The PDK used here is IHP SG13G2 with a modified .lib file: the timing, capacitance and power values were changed, while the .lef, .gds and wire RC files are unchanged. All results below are for the modified .lib, and differ from what the original PDK gives.

File: config.mk
export PLATFORM = ihp-sg13g2
export DESIGN_NAME = ejercicio_3
export DESIGN_NICKNAME = d
export VERILOG_FILES = /design/src/rtl/ejercicio_3.sv
export SDC_FILE = /design/constraint.sdc
export NUM_CORES = 1
export LEC_CHECK = 0
export BUFFER_PORTS_ARGS = -buffer_cell sg13g2_buf_2
export CAP_MARGIN = 5
export CORE_AREA = 18 18 81 84
export DETAILED_ROUTE_END_ITERATION = 8
export DIE_AREA = 0 0 99 102
export LIB_FILES = /design/modified/sg13g2_stdcell_typ_1p20V_25C.lib
export SLEW_MARGIN = 20
export SYNTH_ARGS = -nofsm -noshare
export SYNTH_HDL_FRONTEND = slang
export SYNTH_SLANG_ARGS = --single-unit
File: constraint.sdc
create_clock -name clk -period 0.8 [get_ports clk]
set_input_delay 0.08 -clock clk [delete_from_list [all_inputs] [get_ports clk]]
set_output_delay 0.08 -clock clk [all_outputs]
set_load 0.01 [all_outputs]
File: src/rtl/ejercicio_3.sv
// rtl/ejercicio_3.sv - button-stepped 3-bit Gray-code Moore sequencer (optional BOTON_EDGE_EN)
module ejercicio_3 #(
   parameter int SYNC_STAGES = 2
) (
   input  logic clk,
   input  logic reset,
   input  logic boton,
   output logic Y1,
   output logic Y2,
   output logic Y3
);

   typedef enum logic [2:0] {
      S0 = 3'b000,
      S1 = 3'b001,
      S2 = 3'b011,
      S3 = 3'b010,
      S4 = 3'b110,
      S5 = 3'b111,
      S6 = 3'b101,
      S7 = 3'b100
   } state_t;

   logic [SYNC_STAGES-1:0] r_sync;
   logic                   w_boton_s;
   logic                   w_advance;
   state_t                 r_state;
   state_t                 w_state_next;

   // Bring the raw button level into the clk domain through a flip-flop chain
   always_ff @(posedge clk or negedge reset) begin
      if (!reset) begin
         r_sync <= '0;
      end else begin
         r_sync <= {r_sync[SYNC_STAGES-2:0], boton};
      end
   end

   assign w_boton_s = r_sync[SYNC_STAGES-1];

`ifdef BOTON_EDGE_EN
   logic r_boton_prev;

   // Remember the previous synchronized level so only a fresh press advances
   always_ff @(posedge clk or negedge reset) begin
      if (!reset) begin
         r_boton_prev <= 1'b0;
      end else begin
         r_boton_prev <= w_boton_s;
      end
   end

   assign w_advance = w_boton_s & ~r_boton_prev;
`else
   assign w_advance = w_boton_s;
`endif

   // State register; reset abandons any position in the sequence
   always_ff @(posedge clk or negedge reset) begin
      if (!reset) begin
         r_state <= S0;
      end else begin
         r_state <= w_state_next;
      end
   end

   // Successor in the Gray sequence, taken only when the advance condition holds
   always_comb begin
      w_state_next = r_state;
      if (w_advance) begin
         case (r_state)
            S0:      w_state_next = S1;
            S1:      w_state_next = S2;
            S2:      w_state_next = S3;
            S3:      w_state_next = S4;
            S4:      w_state_next = S5;
            S5:      w_state_next = S6;
            S6:      w_state_next = S7;
            S7:      w_state_next = S0;
            default: w_state_next = S0;
         endcase
      end
   end

   // Moore outputs are the state bits themselves
   always_comb begin
      {Y1, Y2, Y3} = r_state;
   end

endmodule

File: ihp-sg13g2_excerpts/config.mk
# From ihp-sg13g2/config.mk (excerpt)
# A value set with ?= is a default, which the design's own settings replace.
export DONT_USE_CELLS += \
sg13g2_lgcp_1 \
sg13g2_sighold \
sg13g2_slgcp_1 \
sg13g2_dfrbp_2
export IO_PLACER_V ?= Metal2
export IO_PLACER_H ?= Metal3
export CORE_MARGIN ?= 17.5
export PLACE_DENSITY ?= 0.65
export MIN_ROUTING_LAYER    ?= Metal2
export MAX_ROUTING_LAYER    ?= Metal5
File: ihp-sg13g2_excerpts/tech.lef
# From ihp-sg13g2/lef/sg13g2_tech.lef (excerpt)
LAYER Metal2
  TYPE ROUTING ;
  DIRECTION VERTICAL ;
  PITCH 0.48 ;
  WIDTH 0.20 ;
END Metal2
LAYER Metal3
  TYPE ROUTING ;
  DIRECTION HORIZONTAL ;
  PITCH 0.42 ;
  WIDTH 0.20 ;
END Metal3
LAYER Metal4
  TYPE ROUTING ;
  DIRECTION VERTICAL ;
  PITCH 0.48 ;
  WIDTH 0.20 ;
END Metal4
LAYER Metal5
  TYPE ROUTING ;
  DIRECTION HORIZONTAL ;
  PITCH 0.42 ;
  WIDTH 0.20 ;
END Metal5
# From ihp-sg13g2/lef/sg13g2_stdcell.lef (excerpt)
SITE CoreSite
  CLASS CORE ;
  SIZE 0.48 BY 3.78 ;
END CoreSite
File: ihp-sg13g2_excerpts/setRC.tcl
# From ihp-sg13g2/setRC.tcl (excerpt)
# Resistance in kohm and capacitance in pF, per um of wire. Final timing uses extracted values instead.
set_layer_rc -layer Metal2 -resistance 2.53519E-03 -capacitance 1.69121E-04
set_layer_rc -layer Metal3 -resistance 1.54329E-03 -capacitance 1.82832E-04
set_layer_rc -layer Metal4 -resistance 6.31424E-04 -capacitance 1.66454E-04
set_layer_rc -layer Metal5 -resistance 6.84051E-04 -capacitance 8.57431E-05
set_wire_rc -signal -resistance 2.07259E-03 -capacitance 1.73072E-04
set_wire_rc -clock -resistance 2.48603E-03 -capacitance 1.44812E-04
File: ihp-sg13g2_excerpts/modified/cells.lib
/* Modified .lib (not the original IHP SG13G2 values) */
/* Excerpt of the modified library that the flow read. Cells: for some kinds of gate, the type with
   the most instances after synthesis (run 1). Some cells of the worst setup path after synthesis
   (run 1) are included. Delay tables are given for some arcs of that path, cut to the rows and
   columns near its slews and loads. Where several tables fit an arc's edges, the slowest sets its
   delay; tables that set no delay on this path are left out. Further tables are examples, with
   their first few index points only. Other cells, attributes and tables are omitted. */
/* /design/modified/sg13g2_stdcell_typ_1p20V_25C.lib (modified) */
library (sg13g2_stdcell_typ_1p20V_25C) {
  delay_model : table_lookup;
  capacitive_load_unit (1,pf);
  leakage_power_unit : "1pW";
  time_unit : "1ns";
  voltage_unit : "1V";
  nom_voltage : 1.2;
  power_lut_template (POWER_7x7ds1) {
    variable_1 : input_transition_time;
    variable_2 : total_output_net_capacitance;
  }
  lu_table_template (TIMING_DELAY_7x7ds1) {
    variable_1 : input_net_transition;
    variable_2 : total_output_net_capacitance;
  }
  power_lut_template (passive_POWER_7x1ds1) {
    variable_1 : input_transition_time;
  }
  cell (sg13g2_dfrbpq_1) {
    area : 48.9888;
    cell_leakage_power : 1291.61;
    pin (Q) {
      direction : "output";
      function : "IQ";
      timing () {
        related_pin : "CLK";
        timing_sense : non_unate;
        timing_type : rising_edge;
        cell_rise (TIMING_DELAY_7x7ds1) {
          index_1 ("0.0186, 0.0966");
          index_2 ("0.001, 0.0234");
          values ( \
            "0.182885, 0.259221", \
            "0.226843, 0.303851" \
          );
        }
      }
    }
    pin (CLK) {
      direction : "input";
      capacitance : 0.00282507;
      internal_power () {
        rise_power (passive_POWER_7x1ds1) {
          index_1 ("0.0186, 0.0966");
          values ( \
            "0.0123724, 0.0119398" \
          );
        }
      }
    }
    pin (D) {
      direction : "input";
      capacitance : 0.00144801;
    }
    pin (RESET_B) {
      direction : "input";
      capacitance : 0.00518839;
    }
    ff (IQ,IQN) {
      clear : "RESET_B'";
      clocked_on : "CLK";
      next_state : "D";
    }
  }
  cell (sg13g2_inv_1) {
    area : 5.4432;
    cell_leakage_power : 126.006;
    pin (Y) {
      direction : "output";
      function : "!(A)";
      timing () {
        related_pin : "A";
        timing_sense : negative_unate;
        timing_type : combinational;
        cell_rise (TIMING_DELAY_7x7ds1) {
          index_1 ("0.0186, 0.0966");
          index_2 ("0.001, 0.0234");
          values ( \
            "0.0238551, 0.0984804", \
            "0.0462067, 0.14776" \
          );
        }
      }
    }
    pin (A) {
      direction : "input";
      capacitance : 0.00364166;
    }
  }
  cell (sg13g2_mux2_1) {
    area : 18.144;
    cell_leakage_power : 352.265;
    pin (X) {
      direction : "output";
      function : "(!S*A0)+(S*A1)";
      timing () {
        related_pin : "S";
        timing_sense : negative_unate;
        timing_type : combinational;
        when : "(A0 * !A1)";
        cell_fall (TIMING_DELAY_7x7ds1) {
          index_1 ("0.0186, 0.0966, 0.174");
          index_2 ("0.001, 0.0234");
          values ( \
            "0.151082, 0.223106", \
            "0.187471, 0.259417", \
            "0.21066, 0.282477" \
          );
        }
      }
      internal_power () {
        related_pin : "S";
        rise_power (POWER_7x7ds1) {
          index_1 ("0.0186, 0.0966, 0.174");
          index_2 ("0.001, 0.0234");
          values ( \
            "0.0127982, 0.0133349", \
            "0.0126695, 0.0131789", \
            "0.0126255, 0.0130351" \
          );
        }
      }
    }
    pin (A0) {
      direction : "input";
      capacitance : 0.00241908;
    }
    pin (A1) {
      direction : "input";
      capacitance : 0.00250961;
    }
    pin (S) {
      direction : "input";
      capacitance : 0.00439377;
    }
  }
  cell (sg13g2_nand2_1) {
    area : 7.2576;
    cell_leakage_power : 125.931;
    pin (Y) {
      direction : "output";
      function : "!(A*B)";
      timing () {
        related_pin : "A";
        timing_sense : negative_unate;
        timing_type : combinational;
        cell_rise (TIMING_DELAY_7x7ds1) {
          index_1 ("0.0186, 0.0966, 0.174");
          index_2 ("0.001, 0.0234, 0.039");
          values ( \
            "0.0215821, 0.0825173, 0.123591", \
            "0.0415203, 0.123037, 0.165576", \
            "0.0514703, 0.155143, 0.202762" \
          );
        }
      }
    }
    pin (A) {
      direction : "input";
      capacitance : 0.00363627;
    }
    pin (B) {
      direction : "input";
      capacitance : 0.00375243;
    }
  }
  cell (sg13g2_nor2b_2) {
    area : 12.7008;
    cell_leakage_power : 293.502;
    pin (Y) {
      direction : "output";
      function : "!(A+!B_N)";
      timing () {
        related_pin : "B_N";
        timing_sense : positive_unate;
        timing_type : combinational;
        cell_rise (TIMING_DELAY_7x7ds1) {
          index_1 ("0.0186, 0.0966");
          index_2 ("0.001, 0.0468");
          values ( \
            "0.0879842, 0.23966", \
            "0.130574, 0.282382" \
          );
        }
      }
    }
    pin (A) {
      direction : "input";
      capacitance : 0.00708956;
    }
    pin (B_N) {
      direction : "input";
      capacitance : 0.00335059;
    }
  }
  cell (sg13g2_xnor2_1) {
    area : 14.5152;
    cell_leakage_power : 274.621;
    pin (Y) {
      direction : "output";
      function : "!(A^B)";
      timing () {
        related_pin : "A";
        timing_sense : non_unate;
        timing_type : combinational;
        cell_rise (TIMING_DELAY_7x7ds1) {
          index_1 ("0.0186, 0.0966, 0.174");
          index_2 ("0.001, 0.0234");
          values ( \
            "0.0538521, 0.184551", \
            "0.0811184, 0.216397", \
            "0.0980567, 0.243903" \
          );
        }
      }
      internal_power () {
        related_pin : "B";
        rise_power (POWER_7x7ds1) {
          index_1 ("0.0186, 0.0966");
          index_2 ("0.001, 0.0234, 0.039");
          values ( \
            "0.0117729, 0.011724, 0.0114569", \
            "0.0112739, 0.0115072, 0.0114505" \
          );
        }
      }
    }
    pin (A) {
      direction : "input";
      capacitance : 0.00635262;
    }
    pin (B) {
      direction : "input";
      capacitance : 0.00574979;
    }
  }
}
(results with the modified .lib)
# Yosys cells after proc, flatten, opt, wreduce, memory -nomap -nowiden
# Memory sizes are Yosys's and may differ from the RTL's. A register that Yosys moved wholly into a read port is not among the register bits.
# Index checks and enable logic that the tools add are counted.
# totals
register_bits	2
mem_bits_ro	24
inputBits	3
out_inout_bits	3
elab_cells	3
n_memories	1
# mem_list
name	depth	width	read_ports	rd_ports_with_merged_regs	wr	line_no	text
(name not given)	8	3	1	1	0	71	case (r_state)
# classes
n_reduce_logical	1
# ops
cell	n
$logic_not 1->1	1

# Depth between registers and ports, before layout
# Gate-level depths: netlist (run 1).
# depth
word_depth	1
depth_mapped	2
depth_no_buf	2

# Worst setup path before layout (run 1)
# Ideal clock, no wire load.
# synth_timing
path_type	reg-to-reg
startpoint	register r_sync[1]
endpoint	register r_state[2]
setup_time_ns	0.144
arrival_ns	0.505
t_required_ns	0.656
slack_ns	0.150
path_stages_with_launch	3
n_path_buf	0
synth_period_minus_slack_ns	0.650
cell_sequence	dfrbpq_1 > nor2b_2 > mux2_1
# synth_lines
element	line_no	text
start: declaration	24	logic [SYNC_STAGES-1:0] r_sync;
start signal: assignment	35	r_sync <= {r_sync[SYNC_STAGES-2:0], boton};
end: declaration	27	state_t r_state;

# Final worst setup path (run 1)
# layout_timing
startpoint	register r_state[0]
endpoint	output port Y3
# layout_lines
element	line_no	text
end: declaration	10	output logic Y3
# No word-level cell between the ends.

# Cells and area after synthesis (run 1), for the excerpt's cell types
# synth_cells_by_type
cell	n	total_area_um2
dfrbpq_1	5	244.9
mux2_1	2	36.3
xnor2_1	1	14.5
nor2b_2	1	12.7
nand2_1	1	7.3
inv_1	1	5.4
other types (1)	1	20.0
all cells	12	341.1

# Slew, load and delay along the worst setup path after synthesis (run 1)
# Ideal clock, no wire load.
# synth_path_start
path_type	reg-to-reg
launch_clock_arrival_ns	0.0000
# synth_arcs
cell	pins	edges	input_slew_ns	fanout	load_pF	arc_delay_ns	t_out_ns
dfrbpq_1	CLK->Q	rise->rise	0.0000	3	0.0117	0.2089	0.2089
nor2b_2	B_N->Y	rise->rise	0.0683	1	0.0044	0.1265	0.3354
mux2_1	S->X	rise->fall	0.0560	1	0.0015	0.1700	0.5054
# synth_path_end
arrival_ns	0.5054
t_required_ns	0.6558
slack_ns	0.1504

(results with the modified .lib)
==> results of run 1 <==
-- cells by family after synthesis --
kind of cell,count (synthesis),share of synthesized area [%]
muxes,3,16.5
DFF,5,71.8
and+or+nand+nor,2,5.85
xor gates and xnor gates,1,4.26
buffers and inverters,1,1.60
-- timing repair --
item | 4_1_cts | 5_1_grt
hold buffers | 1 | 0
setup endpoints to repair | 0 | 0
endpoints found under the hold margin | 1 | 0
-- sequential cells by signal, indices dropped and copies added, names as in the netlist --
signal   cells
r_state      3
r_sync       2
-- power by group through the flow --
stage                     clock network [mW]  logic [mW]  registers, mW
after floorplan                            0       0.135          0.566
after global placement                     0       0.230          0.555
after detailed placement                   0       0.228          0.558
after CTS                              0.181       0.230          0.554
after global routing                   0.201       0.243          0.565
final                                  0.178       0.227          0.551
-- layer usage --
metal | track usage (%) | up-vias | routed length, µm
Metal1 | - | 62 | -
Metal3 | 1.60 | 0 | 234
Metal5 | 0 | - | 0
Metal4 | 0 | 0 | 0
Metal2 | 2.26 | 46 | 237
-- layout make-up --
cell class / instances / area, µm²
multi-input combinational: 6 / 90.7
clock buffer: 4 / 36.3
sequential: 5 / 245
inverter: 1 / 5.44
timing repair buffer: 6 / 61.7
fill: 308 / 3570
-- path summary, 6_finish.rpt --
check	cells after the start	slack, ns	endpoint	start
max in group asynchronous	1	0.63	r_sync[1]	reset
min in group clk	0	0.24	r_sync[1]	r_sync[0]
min	1	0.14	r_state[0]	reset
max reg2reg	2	0.11	r_state[2]	r_sync[1]
max	1	0.08	Y3	r_state[0]
min reg2reg	0	0.24	r_sync[1]	r_sync[0]
-- cells in the mapped netlist, drive strengths merged --
library cell	n	share of area (%)
dfrbpq	5	72
inv	1	1.6
mux2	3	16
nand2	1	2.1
nor2b	1	3.7
xnor2	1	4.3
==> impl_metrics.tcl, run 1 <==
set metrics [dict create \
    nNetsFinal 26 \
    initialDrtViolationCount 2 \
    drc 0 \
    syn_to_final_growth_pct 28.7 \
    path_delay_family "flip-flops" \
    p_sw_uw 176 \
    critPathBufInv 1 \
    fin_crit_sh_pct 90.2 \
    syn_avg_cell_area_um2 28.4 \
    n_antenna_cell 0 \
    ios 6 \
    rows 17 \
    die_x_um 99 \
    period_needed_ns 0.722 \
    layout-drive-gt1-share_pct 50.0 \
    synth_nets 15 \
    cts_tree "built" \
    hold-worst-slack_ns 0.142 \
    cp-end-kind "output pin" \
    max_freq_mhz 1390 \
    die_y_um 102 \
    synth_seq_cells 5 \
    tns_ns 0 \
    p_leak_nw 326 \
    power.total_uw 956 \
    cp_cell_sequence "buf_2" \
    drv_fanout 0 \
    antenna_found_initial 0 \
    seq_area_frac_synth_pct 71.8 \
    die_area_um2 10100 \
    initial_core_util_pct 8.51 \
    cts_buffers 3 \
    cts_resized 0 \
    grt_usage_pct 0.949 \
    wirelength_um 472 \
    cts_setup_buffers 0 \
    ys_types 7 \
    hold_viol_final 0 \
    startpoint_type "register" \
    seqPwrFrac_pct 57.6 \
    timing.setup.critical_path_class "register to output pin" \
    netSwitchingFraction_pct 18.5 \
    post-dp-hpwl_um 368 \
    cts_max_level 1 \
    io_buffers 5 \
    fp.coreArea_um2 4010 \
    critPathSlowestCell "dfrbpq_1" \
    grt_pass1_vias 127 \
    syn_inst 12 \
    slew_headroom_pct 95.8 \
    place_inst 17 \
    stdcell_area_um2 439 \
    required_ns 0.72 \
    cp_max_fo 4 \
    rsz0062_at_grt "no" \
    p_int_uw 779 \
    gp_congestion 0.483 \
    clk_pin_slew_ns 0.05 \
    place_area_um2 386 \
    vias 108 \
    fin_skew_ns 0.00232 \
    clock_sinks 5 \
    max-cap-violations 0 \
    final_cells 22 \
    layout_common_cells "9 x buf_2, 5 x dfrbpq_1, 2 x mux2_1" \
    antenna_left 0 \
    grt_max_degree 6 \
    grt_overflow 0 \
    clock_path_buffers 2 \
    postLayoutCoreUtil_pct 11.0 \
    dr.pass1.iters 2 \
    tapCellCount 0 \
    crit_arrival_ns 0.64 \
    vias_per_cell 4.91 \
    combPwrFrac_pct 23.8 \
    final_max_slew_viol_count 0 \
    p_per_area_nw_per_um2 2180 \
    worst_pin_slew_ns 0.105 \
    pre_cts_ws_ns 0.122 \
    status "completed" \
    ir_worst_vdd_uv 3250 \
    synth.yosys.warnings 1 \
    setup_violations 0 \
    hold_path_class "input port to async pin" \
    cts_root_buffer "buf_2" \
    layout_commonest_cell "buf_2" \
    power.share.clock_pct 18.6 \
    crit_path_max_incr_delay_ns 0.27 \
    grt_pass1_wl_um 835 \
    clk_latency_ns 0.21 \
    setup_ws_ns 0.0783 \
    wire_per_inst_um 21.5 \
    synth_area_um2 341 \
]
Note: power is estimated with default switching activity, not from simulation.
==> run 2: changes to the inputs <==
--- a/config.mk
+++ b/config.mk
@@ -5,12 +5,14 @@
 export SDC_FILE = /design/constraint.sdc
 export NUM_CORES = 1
 export LEC_CHECK = 0
-export BUFFER_PORTS_ARGS = -buffer_cell sg13g2_buf_2
 export CAP_MARGIN = 5
 export CORE_AREA = 18 18 81 84
 export DETAILED_ROUTE_END_ITERATION = 8
 export DIE_AREA = 0 0 99 102
+export DONT_BUFFER_PORTS = 1
 export LIB_FILES = /design/modified/sg13g2_stdcell_typ_1p20V_25C.lib
+export PLACE_DENSITY = 0.3
+export SETUP_SLACK_MARGIN = 0.05
 export SLEW_MARGIN = 20
 export SYNTH_ARGS = -nofsm -noshare
 export SYNTH_HDL_FRONTEND = slang
(results with the modified .lib)
==> run 2 against run 1 <==
Maximum frequency increased by 0.90%. Clock skew is 0.0041 ns higher. Register-to-register slack about the same. Global-route usage barely moved. Combinational power shrank 7%. Routed wire length up 14%. Sequential power increased by 4.9%. Worst setup slack better by 0.0064 ns. Critical endpoint is now r_state[2]. Largest power group unchanged.
==> impl_metrics.tcl, run 2 (same netlist as run 1, synthesis figures left out) <==
set metrics [dict create \
    clock_path_buffers 2 \
    wirelength_um 536 \
    worst_pin_slew_ns 0.218 \
    grt_max_degree 6 \
    layout_commonest_cell "buf_2" \
    dr.pass1.iters 3 \
    setup_ws_ns 0.0847 \
    cts_buffers 3 \
    ios 6 \
    ir_worst_vdd_uv 5660 \
    tapCellCount 0 \
    timing.setup.critical_path_class "input port to async pin" \
    rows 17 \
    antenna_left 0 \
    startpoint_type "input port" \
    period_needed_ns 0.715 \
    setup_violations 0 \
    combPwrFrac_pct 21.7 \
    p_per_area_nw_per_um2 2230 \
    worstReg2RegStart "r_state[0]" \
    grt_overflow 0 \
    nNetsFinal 24 \
    wire_per_inst_um 26.8 \
    p_int_uw 778 \
    cp_cell_sequence "dlygate4sd3_1" \
    path_delay_family "buffers and inverters" \
    drv_fanout 0 \
    die_x_um 99 \
    critPathBufInv 1 \
    power.share.clock_pct 18.4 \
    status "completed" \
    seqPwrFrac_pct 59.9 \
    crit_start "reset" \
    rsz0062_at_grt "no" \
    reg.largest.list "r_state (3), r_sync (2)" \
    io_buffers 0 \
    max-cap-violations 0 \
    reg2reg_slack_ns 0.11 \
    die_y_um 102 \
    fp.coreArea_um2 4010 \
    drc 0 \
    tns_ns 0 \
    clock_sinks 5 \
    hold_path_class "register to register" \
    p_leak_nw 329 \
    vias 106 \
    final_max_slew_viol_count 0 \
    cts_max_level 1 \
    cp-end-kind "async pin" \
    pre_cts_ws_ns 0.0952 \
    clk_latency_ns 0.21 \
    postLayoutCoreUtil_pct 10.8 \
    initialDrtViolationCount 7 \
    grt_pass1_vias 125 \
    initial_core_util_pct 8.51 \
    gp_congestion 0.488 \
    required_ns 0.80 \
    hold_viol_final 0 \
    die_area_um2 10100 \
    largest_reg_flops 3 \
    cts_tree "built" \
    crit_arrival_ns 0.71 \
    place_area_um2 356 \
    grt_pass1_wl_um 835 \
    p_sw_uw 187 \
    syn_to_final_growth_pct 27.1 \
    grt_usage_pct 0.970 \
    regMostFlops "r_state" \
    fin_crit_sh_pct 89.4 \
    layout_common_cells "6 x buf_2, 3 x dfrbpq_2, 2 x mux2_1, 2 x dlygate4sd3_1, 2 x dfrbpq_1" \
    fin_skew_ns 0.00640 \
    vias_per_cell 5.30 \
    antenna_found_initial 0 \
    cp_max_fo 5 \
    slew_headroom_pct 91.3 \
    worstHoldStart "r_sync[0]" \
    crit_path_max_incr_delay_ns 0.63 \
    critPathSlowestCell "dlygate4sd3_1" \
    cts_root_buffer "buf_2" \
    stdcell_area_um2 434 \
    netSwitchingFraction_pct 19.3 \
    clk_pin_slew_ns 0.06 \
    n_antenna_cell 0 \
    max_freq_mhz 1400 \
    layout-drive-gt1-share_pct 55.0 \
]
==> run 2: changes by cell type in the layout (fill, tap and decap cells not counted), sizes merged <==
cell         previous run  this run
buf                     9         6
dlygate4sd3             1         2
==> run 2: path summary, 6_finish.rpt <==
kind	depth (start not counted)	end
worst min-delay path	0	r_sync[1]
max in group clk	2	r_state[2]
worst max-delay path	1	r_state[2]
worst min register to register	0	r_sync[1]
min in group asynchronous	1	r_sync[1]
worst max register to register	2	r_state[2]
==> run 2: layout make-up <==
cell class	instances	area [µm²]
fill	302	3580
sequential	5	250
multi-input combinational	6	90.7
timing repair buffer	4	50.8
clock buffer	4	36.3
inverter	1	5.44
==> run 2: metal layers <==
metal   up-vias  GRT usage [%]  wire, µm
Metal5        -              0         0
Metal3        0           2.45       371
Metal2       48           1.27       164
Metal1       58              -         -
Metal4        0              0         0
==> run 2: repair_timing <==
| action | CTS | global route |
|---|---|---|
| gates resized for setup | 0 | 5 |
| hold buffers | 2 | 0 |
| endpoints found under the setup margin | 0 | 3 |
| endpoints found under the hold margin | 6 | 0 |
| setup buffers | 0 | 0 |
==> run 2: stage by stage <==
step                      instances  hold slack (ns)  power, mW
after floorplan                  12            0.118      0.701
after global placement           14            0.118      0.754
after detailed placement         14            0.118      0.767
after CTS                        20            0.240      0.952
after global routing             20            0.242       1.02
final                            20            0.240      0.965
==> run 2: power groups by stage <==
stage	combinational [mW]	sequential (mW)	clock, mW
floorplan	0.135	0.566	0
global placement	0.186	0.568	0
detailed placement	0.192	0.575	0
CTS	0.202	0.569	0.181
global route	0.225	0.592	0.201
finish	0.210	0.578	0.177
==> run 3: changes to the inputs <==
--- a/config.mk
+++ b/config.mk
@@ -5,6 +5,7 @@
 export SDC_FILE = /design/constraint.sdc
 export NUM_CORES = 1
 export LEC_CHECK = 0
+export ABC_AREA = 1
 export CAP_MARGIN = 5
 export CORE_AREA = 18 18 81 84
 export DETAILED_ROUTE_END_ITERATION = 8
(results with the modified .lib)
==> run 3 against run 2 <==
Core utilization is 0.68 points lower. Total power is 9.6% lower. Clock power is 4% higher. Critical path type unchanged. Highest routed layer unchanged. Largest cell class unchanged. Non-clock buffer count is 2 lower. Synthesized area is 1.1% lower. Synthesized cell count is 33% higher.
==> impl_metrics.tcl, run 3 <==
set metrics [dict create \
    synth.top_cell.area_share_pct 72.6 \
    period_needed_ns 0.701 \
    ir_worst_vdd_uv 9920 \
    wirelength_um 573 \
    hold_viol_final 0 \
    regMostFlops "r_state" \
    p_leak_nw 329 \
    antenna_left 0 \
    p_int_uw 667 \
    synth_commonest_cells "5 x dfrbpq_1, 5 x nand2_1, 2 x nand2b_1, 2 x o21ai_1" \
    grt_pass1_wl_um 864 \
    synth.yosys.warnings 1 \
    final_max_slew_viol_count 0 \
    synth_area_um2 337 \
    die_area_um2 10100 \
    ys_types 6 \
    cts_tree "built" \
    p_per_area_nw_per_um2 2150 \
    dr.pass1.iters 2 \
    slew_headroom_pct 91.6 \
    ios 6 \
    seq_area_frac_synth_pct 72.6 \
    clk_pin_slew_ns 0.06 \
    nNetsFinal 26 \
    startpoint_type "input port" \
    initial_core_util_pct 8.42 \
    io_buffers 0 \
    setup_violations 0 \
    stdcell_area_um2 406 \
    required_ns 0.81 \
    initialDrtViolationCount 11 \
    cts_resized 0 \
    grt_max_degree 6 \
    cp_max_fo 5 \
    power.share.clock_pct 21.0 \
    power.total_uw 873 \
    hold-worst-slack_ns 0.238 \
    layout_common_cells "5 x nand2_1, 5 x dfrbpq_1, 4 x buf_2" \
    tns_ns 0 \
    cts_buffers 3 \
    grt_pass1_vias 128 \
    place_inst 16 \
    gp_congestion 0.459 \
    critPathSlowestCell "dlygate4sd3_1" \
    worst_pin_slew_ns 0.211 \
    synth.largest_area_cell "dfrbpq_1" \
    clock_sinks 5 \
    reg.largest.list "r_state (3), r_sync (2)" \
    grt_usage_pct 1.04 \
    critPathBufInv 1 \
    clk_latency_ns 0.22 \
    crit_path_max_incr_delay_ns 0.63 \
    crit_arrival_ns 0.71 \
    cp_cell_sequence "dlygate4sd3_1" \
    antenna_found_initial 0 \
    seqCellArea_um2 245 \
    fin_crit_sh_pct 87.6 \
    cts_max_level 1 \
    rows 17 \
    vias 119 \
    die_y_um 102 \
    rsz0062_at_grt "no" \
    final_cells 22 \
    num-fill-cells 311 \
    grt_overflow 0 \
    largest_reg_flops 3 \
    syn_avg_cell_area_um2 21.1 \
    vias_per_cell 5.41 \
    netlist_top_cells_area "dfrbpq_1 73%, nand2_1 11%, nand2b_1 5.4%" \
    clock_path_buffers 2 \
    tapCellCount 0 \
    max-cap-violations 0 \
    p_sw_uw 205 \
    drc 0 \
    hold_path_class "register to register" \
    multi_input_area_um2 87.1 \
    cp-end-kind "async pin" \
    status "completed" \
    drv_fanout 0 \
    timing.setup.critical_path_class "input port to async pin" \
    netSwitchingFraction_pct 23.5 \
    max_freq_mhz 1430 \
    n_antenna_cell 0 \
    seqPwrFrac_pct 65.8 \
    syn_to_final_growth_pct 20.4 \
    die_x_um 99 \
    combPwrFrac_pct 13.2 \
    synth_nets 19 \
    yosys_most_used_dff "dfrbpq_1" \
    layout-drive-gt1-share_pct 18.2 \
    fp.coreArea_um2 4010 \
    place_area_um2 337 \
    syn_inst 16 \
    fin_skew_ns 0.00899 \
    synth_seq_cells 5 \
    cts_root_buffer "buf_2" \
    wire_per_inst_um 26.0 \
    path_delay_family "buffers and inverters" \
]
[run 3: timing repair]
| action | 4_1_cts | 5_1_grt |
|---|---|---|
| endpoints found under the hold margin | 6 | 0 |
| setup buffers | 0 | 0 |
| hold buffers | 2 | 0 |
[run 3: per-layer routing]
layer   routed length, µm  GRT usage, %  share of wire, %
Metal5                  0             0                 0
Metal4                  0             0                 0
Metal3                343          2.12                60
Metal2                229          2.02                40
[run 3: final cells by class]
class | count | share of cell area, %
Sequential cell | 5 | 60.3
Multi-Input combinational cell | 10 | 21.4
Clock buffer | 4 | 8.93
Timing Repair Buffer | 2 | 8.04
Inverter | 1 | 1.34
[run 3: power groups by stage]
stage	logic, mW	clock network (mW)	registers (mW)
2_1_floorplan	0.0846	0	0.558
3_3_place_gp	0.0947	0	0.576
3_5_place_dp	0.101	0	0.581
4_1_cts	0.112	0.190	0.575
5_1_grt	0.130	0.208	0.582
6_report	0.115	0.184	0.574
[run 3: path summary, 6_finish.rpt]
path,startpoint,endpoint,slack [ns],cells after the start
hold / removal,r_sync[0],r_sync[1],0.24,0
hold reg to reg,r_sync[0],r_sync[1],0.24,0
max in group clk,r_state[2],r_state[0],0.12,3
setup / recovery,reset,r_state[0],0.1,1
setup reg to reg,r_state[2],r_state[0],0.12,3
min in group asynchronous,reset,r_sync[0],0.67,1
[run 3: cell families after synthesis]
logic type / share of synthesized area (%)
XOR/XNOR: 4.30
AND/OR/NAND/NOR: 16.1
buffers and inverters: 1.61
AO/OA/AOI/OAI: 5.38
flip-flops: 72.6
[run 3: per-stage QoR]
| step | utilization, % | setup WS, ns |
|---|---|---|
| final | 10.1 | 0.0993 |
| after global routing | 10.1 | 0.0543 |
| after CTS | 10.1 | 0.0983 |
| after detailed placement | 8.42 | 0.151 |
| after global placement | 8.42 | 0.163 |
| after floorplan | - | 0.213 |
